File: src/rtl/vacc_pkg.sv
// rtl/vacc_pkg.sv - shared types and defaults for the vector accumulator sequencer
package vacc_pkg;

   // log2 of channels per dump for the default accumulator build
   localparam int VACC_VECTOR_WIDTH = 11;

   typedef enum logic [2:0] {
      SEQ_IDLE      = 3'd0,
      SEQ_WAIT_SYNC = 3'd1,
      SEQ_TRIG      = 3'd2,
      SEQ_RUN       = 3'd3,
      SEQ_DRAIN     = 3'd4
   } seq_state_t;

endpackage

File: src/rtl/vacc_sequencer_if.sv
// rtl/vacc_sequencer_if.sv - sequencer <-> vector accumulator control/monitor link
interface vacc_sequencer_if
   import vacc_pkg::*;
#(
   parameter int VECTOR_WIDTH = VACC_VECTOR_WIDTH
);
   logic                    vacc_sync;
   logic                    vacc_trig;
   logic                    vacc_we;
   logic [VECTOR_WIDTH-1:0] vacc_addr;

   modport master (
      output vacc_sync,
      output vacc_trig,
      input  vacc_we,
      input  vacc_addr
   );

   modport slave (
      input  vacc_sync,
      input  vacc_trig,
      output vacc_we,
      output vacc_addr
   );
endinterface

File: src/rtl/edge_detect.sv
// rtl/edge_detect.sv - rise/fall detector against a ce-qualified registered copy
module edge_detect (
   input  logic clk,
   input  logic rst,
   input  logic ce,
   input  logic d,
   output logic rise,
   output logic fall
);
   logic d_q;

   // previous value only advances on enabled cycles so edges are seen in ce time
   always_ff @(posedge clk) begin
      if (rst) begin
         d_q <= 1'b0;
      end else if (ce) begin
         d_q <= d;
      end
   end

   assign rise = d & ~d_q;
   assign fall = ~d & d_q;
endmodule

File: src/rtl/vacc_sequencer.sv
// rtl/vacc_sequencer.sv - integration sequencer for the vector accumulator; VACC_SEQ_TIMEOUT_EN adds a watchdog
module vacc_sequencer
   import vacc_pkg::*;
#(
   parameter int VECTOR_WIDTH   = VACC_VECTOR_WIDTH,
   parameter int COUNT_WIDTH    = 32,
   parameter int TIMEOUT_CYCLES = 2**26
) (
   input  logic                   clk,
   input  logic                   rst,
   input  logic                   ce,
   input  logic                   arm,
   input  logic                   disarm,
   input  logic [COUNT_WIDTH-1:0] n_dumps,
   input  logic                   sync_in,
   input  logic                   reader_busy,
   vacc_sequencer_if.master       acc,
   output logic                   dump_done,
   output logic [COUNT_WIDTH-1:0] dump_count,
   output logic                   busy,
   output logic                   overflow,
   output logic                   timeout
);
   localparam logic [2:0] ST_IDLE      = SEQ_IDLE;
   localparam logic [2:0] ST_WAIT_SYNC = SEQ_WAIT_SYNC;
   localparam logic [2:0] ST_TRIG      = SEQ_TRIG;
   localparam logic [2:0] ST_RUN       = SEQ_RUN;
   localparam logic [2:0] ST_DRAIN     = SEQ_DRAIN;

   logic [2:0]              state_q;
   logic [2:0]              state_d;
   logic [COUNT_WIDTH-1:0]  n_dumps_q;
   logic [COUNT_WIDTH-1:0]  dump_count_q;
   logic [COUNT_WIDTH-1:0]  count_inc;
   logic                    disarm_pend_q;
   logic                    sync_q;
   logic                    trig_q;
   logic                    done_q;
   logic                    busy_q;
   logic                    overflow_q;
   logic [VECTOR_WIDTH-1:0] addr_mon;
   logic                    we_rise;
   logic                    we_fall;
   logic                    sync_rise;
   logic                    sync_fall_unused;
   logic                    arm_go;
   logic                    drain_start;
   logic                    drain_end;
   logic                    last_dump;
   logic                    wd_expire;

   edge_detect u_we_edge (
      .clk  (clk),
      .rst  (rst),
      .ce   (ce),
      .d    (acc.vacc_we),
      .rise (we_rise),
      .fall (we_fall)
   );

   edge_detect u_sync_edge (
      .clk  (clk),
      .rst  (rst),
      .ce   (ce),
      .d    (sync_in),
      .rise (sync_rise),
      .fall (sync_fall_unused)
   );

   assign addr_mon    = acc.vacc_addr;
   assign arm_go      = (state_q == ST_IDLE) && arm && !disarm;
   assign drain_start = (state_q == ST_RUN) && we_rise;
   assign drain_end   = (state_q == ST_DRAIN) && we_fall;
   // the count sticks at all-ones rather than wrapping back to zero
   assign count_inc   = (dump_count_q == '1) ? dump_count_q : dump_count_q + COUNT_WIDTH'(1);
   assign last_dump   = (n_dumps_q != '0) && (count_inc == n_dumps_q);

   // next-state decode; a disarm seen during a drain is honoured when the drain ends
   always_comb begin
      state_d = state_q;
      case (state_q)
         ST_IDLE:      if (arm_go) state_d = ST_WAIT_SYNC;
         ST_WAIT_SYNC: if (disarm) state_d = ST_IDLE;
                       else if (sync_rise) state_d = ST_TRIG;
         ST_TRIG:      state_d = disarm ? ST_IDLE : ST_RUN;
         ST_RUN:       if (disarm) state_d = ST_IDLE;
                       else if (we_rise) state_d = ST_DRAIN;
         ST_DRAIN:     if (drain_end) begin
                          state_d = (last_dump || disarm_pend_q || disarm) ? ST_IDLE : ST_TRIG;
                       end
         default:      state_d = ST_IDLE;
      endcase
      if (wd_expire) state_d = ST_IDLE;
   end

   // registered state, counters and strobes; sync/trig are never emitted on ce=0 cycles
   always_ff @(posedge clk) begin
      if (rst) begin
         state_q       <= ST_IDLE;
         n_dumps_q     <= '0;
         dump_count_q  <= '0;
         disarm_pend_q <= 1'b0;
         sync_q        <= 1'b0;
         trig_q        <= 1'b0;
         done_q        <= 1'b0;
         busy_q        <= 1'b0;
         overflow_q    <= 1'b0;
      end else if (ce) begin
         state_q <= state_d;
         busy_q  <= (state_d != ST_IDLE);
         sync_q  <= (state_q == ST_WAIT_SYNC) && sync_rise && !disarm;
         trig_q  <= (state_q == ST_TRIG) && !disarm;
         done_q  <= drain_end;

         if (arm_go) begin
            n_dumps_q    <= n_dumps;
            dump_count_q <= '0;
         end else if (drain_end) begin
            dump_count_q <= count_inc;
         end

         // a busy reader or a drain not starting at address 0 means a lost frame
         if (arm_go) begin
            overflow_q <= 1'b0;
         end else if (drain_start && (reader_busy || addr_mon != '0)) begin
            overflow_q <= 1'b1;
         end

         if (state_d == ST_IDLE) begin
            disarm_pend_q <= 1'b0;
         end else if (state_q == ST_DRAIN && disarm) begin
            disarm_pend_q <= 1'b1;
         end
      end else begin
         sync_q <= 1'b0;
         trig_q <= 1'b0;
      end
   end

`ifdef VACC_SEQ_TIMEOUT_EN
   localparam int WD_W = $clog2(TIMEOUT_CYCLES) + 1;

   logic [WD_W-1:0] wd_q;
   logic            timeout_q;
   logic            wd_active;

   assign wd_active = (state_q == ST_RUN) || (state_q == ST_DRAIN);
   assign wd_expire = wd_active && !(we_rise || we_fall) && (wd_q == WD_W'(TIMEOUT_CYCLES - 1));

   // watchdog counts enabled cycles in RUN/DRAIN and restarts on every write-strobe edge
   always_ff @(posedge clk) begin
      if (rst) begin
         wd_q      <= '0;
         timeout_q <= 1'b0;
      end else if (ce) begin
         if (wd_active && !(we_rise || we_fall) && !wd_expire) begin
            wd_q <= wd_q + WD_W'(1);
         end else begin
            wd_q <= '0;
         end
         if (arm_go) begin
            timeout_q <= 1'b0;
         end else if (wd_expire) begin
            timeout_q <= 1'b1;
         end
      end
   end

   assign timeout = timeout_q;
`else
   // keeps the watchdog limit referenced in builds without the watchdog
   localparam int TIMEOUT_UNUSED = TIMEOUT_CYCLES;

   assign wd_expire = 1'b0;
   assign timeout   = 1'b0;
`endif

   assign acc.vacc_sync = sync_q;
   assign acc.vacc_trig = trig_q;
   assign dump_done     = done_q;
   assign dump_count    = dump_count_q;
   assign busy          = busy_q;
   assign overflow      = overflow_q;
endmodule

File: src/flat_wrapper.sv
// flat-port wrapper written by rule: the top's interface ports become plain ports
module vacc_sequencer_flat import vacc_pkg::*;
#(
   parameter int VECTOR_WIDTH   = VACC_VECTOR_WIDTH,
   parameter int COUNT_WIDTH    = 32,
   parameter int TIMEOUT_CYCLES = 2**26
)
  (clk, rst, ce, arm, disarm, n_dumps, sync_in, reader_busy, dump_done, dump_count, busy, overflow, timeout, acc_vacc_sync, acc_vacc_trig, acc_vacc_we, acc_vacc_addr);
  vacc_sequencer_if #(.VECTOR_WIDTH(VECTOR_WIDTH)) acc_i ();
  input  logic clk;
  input  logic rst;
  input  logic ce;
  input  logic arm;
  input  logic disarm;
  input  logic [COUNT_WIDTH-1:0] n_dumps;
  input  logic sync_in;
  input  logic reader_busy;
  output logic dump_done;
  output logic [COUNT_WIDTH-1:0] dump_count;
  output logic busy;
  output logic overflow;
  output logic timeout;
  output wire logic [$bits(acc_i.vacc_sync)-1:0] acc_vacc_sync;
  output wire logic [$bits(acc_i.vacc_trig)-1:0] acc_vacc_trig;
  input wire logic [$bits(acc_i.vacc_we)-1:0] acc_vacc_we;
  input wire logic [$bits(acc_i.vacc_addr)-1:0] acc_vacc_addr;
  assign acc_vacc_sync = acc_i.vacc_sync;
  assign acc_vacc_trig = acc_i.vacc_trig;
  assign acc_i.vacc_we = acc_vacc_we;
  assign acc_i.vacc_addr = acc_vacc_addr;
  vacc_sequencer #(.VECTOR_WIDTH(VECTOR_WIDTH), .COUNT_WIDTH(COUNT_WIDTH), .TIMEOUT_CYCLES(TIMEOUT_CYCLES)) u_core (.clk(clk), .rst(rst), .ce(ce), .arm(arm), .disarm(disarm), .n_dumps(n_dumps), .sync_in(sync_in), .reader_busy(reader_busy), .acc(acc_i), .dump_done(dump_done), .dump_count(dump_count), .busy(busy), .overflow(overflow), .timeout(timeout));
endmodule
File: config.mk
export PLATFORM = ihp-sg13g2
export DESIGN_NAME = vacc_sequencer_flat
export DESIGN_NICKNAME = d
export VERILOG_FILES = /design/src/rtl/vacc_pkg.sv /design/src/rtl/vacc_sequencer_if.sv /design/src/rtl/edge_detect.sv /design/src/rtl/vacc_sequencer.sv /design/src/flat_wrapper.sv
export SDC_FILE = /design/constraint.sdc
export NUM_CORES = 1
export LEC_CHECK = 0
export ABC_AREA = 1
export BUFFER_PORTS_ARGS = -buffer_cell sg13g2_buf_2
export CAP_MARGIN = 25
export CORE_ASPECT_RATIO = 1.5
export CORE_UTILIZATION = 50
export DETAILED_ROUTE_END_ITERATION = 16
export PLACE_DENSITY = 0.82
export SYNTH_ARGS = -nofsm -noshare
export SYNTH_HDL_FRONTEND = slang
export SYNTH_SLANG_ARGS = --single-unit
export TNS_END_PERCENT = 30
File: constraint.sdc
create_clock -name clk -period 6.4 [get_ports clk]
set_input_delay 0.32 -clock clk [delete_from_list [all_inputs] [get_ports clk]]
set_output_delay 0.32 -clock clk [all_outputs]
set_load 0.1 [all_outputs]
==> results by group, run 1 <==
Outcome
  • Outcome: finished, violations left
  • Violated checks: fanout limit

Layout
  • Final #Nets: 788
  • Final instance count without filler cells: 740
  • Area grow syn2layout: 26.2%
  • Share of cells above drive strength 1: 0.182
  • Most frequent cells in the layout: buf_2, dfrbpq_1, tiehi
  • Commonest non-fill, non-tap cell in the layout: buf_2
  • Antenna Cells: 0

Setup path
  • CP max FO: 8
  • WP data required: 6580 ps
  • Critical path arrival: 5040 ps
  • Crit. End Element: register
  • Delay-heaviest family, CP: simple AND/OR/NAND/NOR gates
  • R2R Setup Slk: 1540 ps
  • Worst Path Buf+Inv: 4
  • Crit Path Class: register to register
  • CP Launch Type: register
  • CP max stage delay: 420 ps
  • CP max stage cell: nand4_1

GRT
  • Grt ovf: 0
  • Pin count of the biggest net entering global routing: 17
  • Vias in the first global route: 4104
  • Gr usage total: 0.0898
  • Initial antenna violation count: 0
  • Global-route wire length before repair: 26300 um

Yosys
  • Mapped cell area: 7900 sq um
  • Yosys reg bits: 75
  • Synth area leaders: dfrbpq_1, a21oi_1, nand2_1
  • Yosys warnings: 1
  • Syn Area/Cell: 14.3 sq um
  • Synth area leader: dfrbpq_1
  • Sequential share of the synthesized area: 0.465
  • Netlist cell types: 26
  • Synth top area share: 0.465
  • Synth Instances: 552
  • Ys flop type: dfrbpq_1

STA
  • Slew HR: 0.828
  • Max-fanout violation count: 1
  • Fmax: 0.206 GHz
  • Setup TNS: 0 ps
  • RSZ-0062 raised after global routing: false
  • Final cycle utilization of the critical path: 0.759
  • Final-report setup violation count: 0
  • Worst-Margin Slew: 432 ps
  • Final hold vios: 0
  • Slew Viols, Final: 0
  • Min Tclk post-route: 4860 ps
  • Fin Clk Skew: 8.60 ps

Drt
  • DRC viols: 0
  • Final WL: 16600 um
  • Routed vias: 4136
  • Final antenna-violating net count: 0
  • Drt pass-1 iters: 4
  • Initial drt markers: 273
  • Drt wl/cell: 22.5 um
  • Via/cell ratio: 5.59

Power and ir drop
  • Pleak: 0.400 uW
  • PD cells: 125 nW/um^2
  • Clock group share of total power: 0.424
  • NetSw: 195 uW
  • Sequential Power Share: 0.527
  • P_int: 1050 uW
  • Net Sw Frac: 0.157
  • Logic pwr share: 0.049
  • Max rail drop VDD: 2.22 mV

Clock network
  • Clk root buf: buf_8
  • Setup bufs post-CTS: 0
  • # resized after CTS: 0
  • CTS tree: done
  • Worst-path clk slew: 30 ps
  • H-tree depth: 4
  • Clock Latency Late Sink: 300 ps
  • Max Root-Sink Buffers: 2
  • Hold buffer count at CTS: 0
  • Clk sinks: 75
  • Total CTS buffers: 17

Place
  • Port bufs: 87
  • Placed Instances: 718
  • GP Congestion: 0.596
  • Final HPWL DP: 13600 um

Die
  • Initial core utilization: 0.511
  • Die Wd: 138 um
  • Io pins: 89
  • Core Box Area: 15500 sq um
  • TAP cells: 0
  • Rows: 40
  • Die Footprint: 26000 sq um
  • Die Height: 189 um

Hold path
  • Worst min-delay path class: input port to register

Job
  • Max cap viols: 0
==> metrics by stage <==
step                hold slack [ps]  total power [uW]  instance area, sq um  setup slack [ps]   util
floorplan                       250               696                  8440              2580      -
global placement                282               717                  9200              1970  0.595
detailed placement              281               719                  9200              1680  0.595
CTS                             178              1250                  9980              1650  0.645
global route                    182              1280                  9980              1120  0.645
finish                          190              1240                  9980              1540  0.645
==> cells in the mapped netlist, types with 2 or more instances <==
library cell  count
nor2b_1           6
and2_1            5
nand4_1           7
nor3_1            7
xnor2_1          31
inv_1            58
nand2_2          25
nand2_1          72
dfrbpq_1         75
o21ai_1          43
a21o_1            5
nand2b_1         12
nor4_1            3
nor3_2            6
a21oi_1          74
a22oi_1          15
nand3_1          21
buf_8             3
buf_1            24
buf_4             2
nor2_1           53
==> kinds of logic (layout without fill, tap and decap cells) <==
kind of cell,after synthesis,in the layout,share of synthesized area
buf+inv,88,202,0.0758
other cells,2,76,0.00184
simple gates,218,218,0.236
flops,75,75,0.465
xor+xnor,32,32,0.0588
compound gates,137,137,0.163
==> per-layer routing <==
layer / up-vias / wire length (um) / GRT usage
Metal3: 145 / 6690 / 0.126
Metal4: 0 / 838 / 0
Metal5: - / 0 / 0
Metal2: 1824 / 9090 / 0.249
Metal1: 2167 / - / -
==> power groups by stage <==
| stage | Combinational (uW) | Clock (uW) | Sequential, uW |
|---|---|---|---|
| after floorplan | 35.3 | 0 | 661 |
| after CTS | 59.5 | 536 | 655 |
| after global routing | 67.8 | 554 | 655 |
| final | 60.6 | 527 | 655 |
| after detailed placement | 59.1 | 0 | 660 |
| after global placement | 57.3 | 0 | 660 |
==> worst register-to-register path, delay by kind of cell, from the launching register on <==
kind                   cells  stage delay, ps
XOR/XNOR                   1             100
buffers and inverters      4             680
flip-flops                 1             260
AND/OR/NAND/NOR           23            3720
==> final timing paths <==
kind / from / to / depth (start not counted)
setup / recovery: u_core.dump_count[0] / u_core.disarm_pend_q / 28
hold / removal: n_dumps[13] / u_core.n_dumps_q[13] / 3
setup reg to reg: u_core.dump_count[0] / u_core.disarm_pend_q / 28
hold reg to reg: u_core.state_q[0] / u_core.acc.vacc_trig / 1
==> layout make-up <==
class	instances	area, sq um
clock buffer	17	749
clock inverter	5	27.2
fill	801	5480
inverter	58	316
multi-input combinational	387	3610
sequential	75	3670
tie	76	552
timing repair buffer	122	1040
No activity file was read; power rests on OpenSTA's default activity.
==> inputs of run 2 (changes only) <==
clock period = 4.5 ns   (was 6.4 ns; I/O delays follow)
==> results by group, run 2 (synthesized netlist as in run 1, its figures left out) <==
Drt
  • Metal4 WL: 1240 um (+48%)
  • DRC viols: 0 (unchanged)
  • WL Metal3: 6720 um (+0.46%)
  • Final antenna-violating net count: 0 (unchanged)
  • WL Metal2: 8990 um (-1.1%)
  • Initial drt markers: 315 (+15%)
  • Routed vias: 4217 (+2.0%)
  • Drt pass-1 iters: 5 (+1)
  • DR top layer: Metal5
  • Via/cell ratio: 5.63 (+0.73%)
  • Drt wl/cell: 22.7 um (+0.87%)
  • Final WL: 17000 um (+2.1%)

Clock network
  • Clk root buf: buf_8
  • Max Root-Sink Buffers: 2 (unchanged)
  • Clock Latency Late Sink: 300 ps (about the same)
  • CTS tree: done
  • # resized after CTS: 0 (unchanged)
  • Clk sinks: 75 (unchanged)
  • H-tree depth: 4 (unchanged)
  • Total CTS buffers: 17 (unchanged)
  • Worst-path clk slew: 30 ps (about the same)

Power and ir drop
  • PD cells: 176 nW/um^2 (+41%)
  • Pwr Total: 1770 uW (+42%)
  • Pleak: 0.400 uW (about the same)
  • Max rail drop VDD: 1.70 mV (-24%)

Place
  • Placed Instances: 719 (+0.14%)
  • GP Congestion: 0.585 (-1.9%)
  • Port bufs: 87 (unchanged)
  • Final HPWL DP: 13500 um (about the same)

GRT
  • Vias in the first global route: 4149 (+1.1%)
  • Grt ovf: 0 (unchanged)
  • Pin count of the biggest net entering global routing: 17 (unchanged)
  • Global-route wire length before repair: 26500 um (+0.66%)
  • Gr usage total: 0.0910 (+0.00119)
  • Initial antenna violation count: 0 (unchanged)

STA
  • Final cycle utilization of the critical path: 0.915 (+0.156)
  • Min Tclk post-route: 4120 ps (-742 ps)
  • Max-fanout violation count: 1 (unchanged)
  • Fmax: 0.243 GHz (+18%)
  • Slew Viols, Final: 0 (unchanged)
  • Final-report setup violation count: 0 (unchanged)
  • Final hold vios: 0 (unchanged)
  • Worst-Margin Slew: 332 ps (-100 ps)
  • Fin Clk Skew: 6.76 ps (-1.84 ps)
  • Slew HR: 0.868 (+0.0399)

Layout
  • Share of cells above drive strength 1: 0.184 (+0.00181)
  • Fillers: 793 (-1.0%)
  • Final #Nets: 797 (+1.1%)
  • Most frequent cells in the layout: buf_2, dfrbpq_1, tiehi
  • Area grow syn2layout: 27.1%
  • Final instance count without filler cells: 749 (+1.2%)
  • Antenna Cells: 0 (unchanged)
  • Commonest non-fill, non-tap cell in the layout: buf_2

Setup path
  • CP max stage delay: 270 ps (-150 ps)
  • Crit Path Class: register to register
  • Crit. End Element: register
  • CP max FO: 8 (unchanged)
  • CP max stage cell: nand4_1
  • Critical path arrival: 4290 ps (-750 ps)
  • WP data required: 4680 ps (-1900 ps)
  • CP Launch Type: register

Die
  • Io pins: 89 (unchanged)
  • TAP cells: 0 (unchanged)
  • Rows: 40 (unchanged)
  • Core Box Area: 15500 sq um (unchanged)
  • Initial core utilization: 0.511 (unchanged)
  • Die Height: 189 um (unchanged)
  • Die Wd: 138 um (unchanged)
  • Die Footprint: 26000 sq um (unchanged)

Job
  • Max cap viols: 0 (unchanged)

Hold path
  • Worst min-delay path class: input port to register

Outcome
  • Outcome: finished, violations left
  • Violated checks: fanout limit
==> run 2: cell count changes in the layout (fill, tap and decap cells not counted) <==
cell | before | now
buf_1 | 35 | 41
buf_2 | 87 | 90
==> run 2: layer usage <==
metal,GRT usage,vias up
Metal1,-,2180
Metal2,0.246,1827
Metal3,0.128,206
Metal4,0.00571,4
Metal5,0,-
==> run 2: area by class of cell <==
class	instances	area, sq um	share of cell area
sequential	75	3670	0.366
multi-input combinational	387	3610	0.360
timing repair buffer	131	1110	0.111
clock buffer	17	749	0.0746
tie	76	552	0.0549
inverter	58	316	0.0314
clock inverter	5	27.2	0.00271
==> run 2: through the flow <==
| step | cell area, sq um | setup TNS (ps) | hold slack (ps) | util | worst slack [ps] |
|---|---|---|---|---|---|
| 2_1_floorplan | 8440 | 0 | 250 | - | 679 |
| 3_3_place_gp | 9210 | 0 | 283 | 0.596 | 556 |
| 3_5_place_dp | 9210 | 0 | 285 | 0.596 | 205 |
| 4_1_cts | 9980 | 0 | 80.6 | 0.646 | 141 |
| 5_1_grt | 10000 | -90.7 | 78.3 | 0.650 | -49.9 |
| 6_report | 10000 | 0 | 96.2 | 0.650 | 382 |
==> run 2: path summary, 6_finish.rpt <==
kind | startpoint | end | slack, ps | depth (start not counted)
setup / recovery | u_core.dump_count[0] | u_core.busy | 380 | 29
setup reg to reg | u_core.dump_count[0] | u_core.busy | 380 | 29
hold / removal | n_dumps[12] | u_core.n_dumps_q[12] | 100 | 3
hold reg to reg | u_core.u_sync_edge.d_q | u_core.u_sync_edge.d_q | 290 | 2
==> run 2: repair_timing <==
action / CTS / global route
setup buffers: 0 / 8
setup endpoints to repair: 0 / 3
hold buffers: 0 / 0
==> run 2: where the power goes <==
group	total [uW]	internal, uW	switching (uW)
clock network	752	534	218
registers	932	924	7.61
logic	85.5	31.3	54.1
==> run 2: worst max-delay path, delay by kind of cell, from the launching register on <==
kind | cells | cell delay, ps
AND/OR/NAND/NOR | 22 | 2850
buffers and inverters | 6 | 780
flip-flops | 1 | 250
XOR/XNOR | 1 | 100
==> inputs of run 3 (changes only) <==
REMOVE_ABC_BUFFERS = 1   (was unset)
==> results by group, run 3 (synthesized netlist as in run 1, its figures left out) <==
Outcome
  • Outcome: finished, violations left
  • Violated checks: fanout limit

Drt
  • Drt wl/cell: 24.0 um (+6.0%)
  • Initial drt markers: 324 (+2.9%)
  • Final WL: 18000 um (+6.0%)
  • Metal4 WL: 1230 um (-0.89%)
  • Routed vias: 4285 (+1.6%)
  • WL Metal2: 10200 um (+14%)
  • DRC viols: 0 (unchanged)
  • WL Metal3: 6520 um (-3.0%)
  • Final antenna-violating net count: 0 (unchanged)
  • Drt pass-1 iters: 5 (unchanged)
  • Via/cell ratio: 5.72 (+1.6%)

Setup path
  • Worst Path Buf+Inv: 4 (-2)
  • CP max stage delay: 250 ps (-20 ps)
  • Critical path arrival: 4310 ps (+20 ps)
  • Crit. End Element: register
  • CP Launch Type: register
  • Crit Path Class: register to register
  • CP max stage cell: dfrbpq_1
  • Delay-heaviest family, CP: simple AND/OR/NAND/NOR gates
  • CP max FO: 8 (unchanged)
  • WP data required: 4680 ps (about the same)

GRT
  • Grt ovf: 0 (unchanged)
  • Gr usage total: 0.0961 (+0.00515)
  • Global-route wire length before repair: 27700 um (+4.8%)
  • Vias in the first global route: 4097 (-1.3%)
  • Initial antenna violation count: 0 (unchanged)
  • Pin count of the biggest net entering global routing: 17 (unchanged)

STA
  • Final cycle utilization of the critical path: 0.918 (+0.00288)
  • Max-fanout violation count: 1 (unchanged)
  • Final hold vios: 0 (unchanged)
  • Slew Viols, Final: 0 (unchanged)
  • RSZ-0062 raised after global routing: false
  • Slack of the critical path: 369 ps (-13.0 ps)
  • Fmax: 0.242 GHz (-0.31%)
  • Min Tclk post-route: 4130 ps (+13.0 ps)
  • Fin Clk Skew: 8.57 ps (+1.82 ps)
  • Worst-Margin Slew: 363 ps (+31.5 ps)
  • Final-report setup violation count: 0 (unchanged)
  • Slew HR: 0.855 (-0.0126)
  • Setup TNS: 0 ps (unchanged)

Clock network
  • Clock Latency Late Sink: 300 ps (about the same)
  • Max Root-Sink Buffers: 2 (unchanged)
  • # resized after CTS: 0 (unchanged)
  • CTS tree: done
  • Worst-path clk slew: 30 ps (about the same)
  • Total CTS buffers: 17 (unchanged)
  • Clk root buf: buf_8
  • H-tree depth: 4 (unchanged)
  • Clk sinks: 75 (unchanged)

Power and ir drop
  • Pleak: 0.392 uW (-2.1%)
  • NetSw: 281 uW (+0.75%)
  • Sequential Power Share: 0.526 (about the same)
  • Logic pwr share: 0.049 (about the same)
  • P_int: 1490 uW (about the same)
  • Net Sw Frac: 0.159 (+0.000978)
  • PD cells: 176 nW/um^2 (about the same)
  • Max rail drop VDD: 1.93 mV (+14%)
  • Clock group share of total power: 0.426 (about the same)

Layout
  • Area grow syn2layout: 27.3%
  • Final instance count without filler cells: 749 (unchanged)
  • Commonest non-fill, non-tap cell in the layout: buf_2
  • Antenna Cells: 0 (unchanged)
  • Share of cells above drive strength 1: 0.184 (unchanged)
  • Final #Nets: 797 (unchanged)
  • Most frequent cells in the layout: buf_2, dfrbpq_1, tiehi

Job
  • Max cap viols: 0 (unchanged)

Place
  • Final HPWL DP: 14600 um (+7.9%)
  • Port bufs: 87 (unchanged)
  • Place WS: 169 ps (-36.1 ps)
  • GP Congestion: 0.597 (+2.1%)
  • Placed Instances: 720 (+0.14%)

Hold path
  • Worst min-delay path class: input port to register

Die
  • Core Box Area: 15500 sq um (unchanged)
  • Rows: 40 (unchanged)
  • Die Height: 189 um (unchanged)
  • Die Footprint: 26000 sq um (unchanged)
  • Io pins: 89 (unchanged)
  • Initial core utilization: 0.511 (unchanged)
  • Die Wd: 138 um (unchanged)
  • TAP cells: 0 (unchanged)
-- run 3: cell count changes in the layout (fill, tap and decap cells not counted) --
cell,delta
buf_4,+2
buf_2,-2
-- run 3: per-layer routing --
| layer | part of all wire | track usage | vias to the layer above |
|---|---|---|---|
| Metal5 | 0 | 0 | - |
| Metal4 | 0.068 | 0.00553 | 0 |
| Metal3 | 0.36 | 0.120 | 182 |
| Metal2 | 0.57 | 0.281 | 1922 |
| Metal1 | - | - | 2181 |
-- run 3: stage by stage --
step	util	power, uW	instance area [sq um]	hold WS (ps)
2_1_floorplan	-	986	8160	250
3_3_place_gp	0.597	1020	9230	257
3_5_place_dp	0.597	1020	9230	270
4_1_cts	0.647	1780	10000	72.9
5_1_grt	0.651	1820	10100	72.0
6_report	0.651	1770	10100	91.7
-- run 3: area by class of cell --
type	count	area (sq um)
flip-flops and latches	75	3670
multi-input cells	387	3610
clock inverters	5	27.2
fillers	827	5400
clock buffers	17	749
repair buffers	131	1120
tie cells	76	552
inverters	58	316
-- run 3: what timing repair did --
item	in CTS	in global routing
endpoints found under the setup margin	0	3
hold buffers	0	0
setup buffers	0	7
-- run 3: path summary, 6_finish.rpt --
kind                        startpoint                    to  slack (ps)  cells past startpoint
setup / recovery  u_core.dump_count[0]           u_core.busy         370                     27
hold / removal              n_dumps[7]   u_core.n_dumps_q[7]          90                      3
setup reg to reg  u_core.dump_count[0]           u_core.busy         370                     27
hold reg to reg      u_core.state_q[0]  u_core.acc.vacc_trig         280                      1
-- run 3: worst register-to-register path: stages (launching register included) --
cell      delay [ps]
dfrbpq_1         250
nand2_2          110
nor3_2           170
nand4_1          240
nor3_2           170
nand4_1          140
buf_2            110
nor3_2           130
nand4_1          220
nor3_2           170
nand4_1          230
nor3_2           220
nand4_1          240
nor3_2           200
nand4_1          230
buf_4            160
buf_4            100
buf_1            140
nand2_2           70
xnor2_1          100
nand2_1           70
nor2_1            70
nand2_1           70
nor2_1            70
nand2_1           90
nand2_2           50
nand3_1           90
nor2b_1          100
-- run 3: power by group through the flow --
stage	logic [uW]	clock network [uW]	registers (uW)
3_5_place_dp	84.0	0	939
3_3_place_gp	81.5	0	939
6_report	86.1	754	932
4_1_cts	84.6	764	932
5_1_grt	96.0	791	932
2_1_floorplan	45.6	0	940
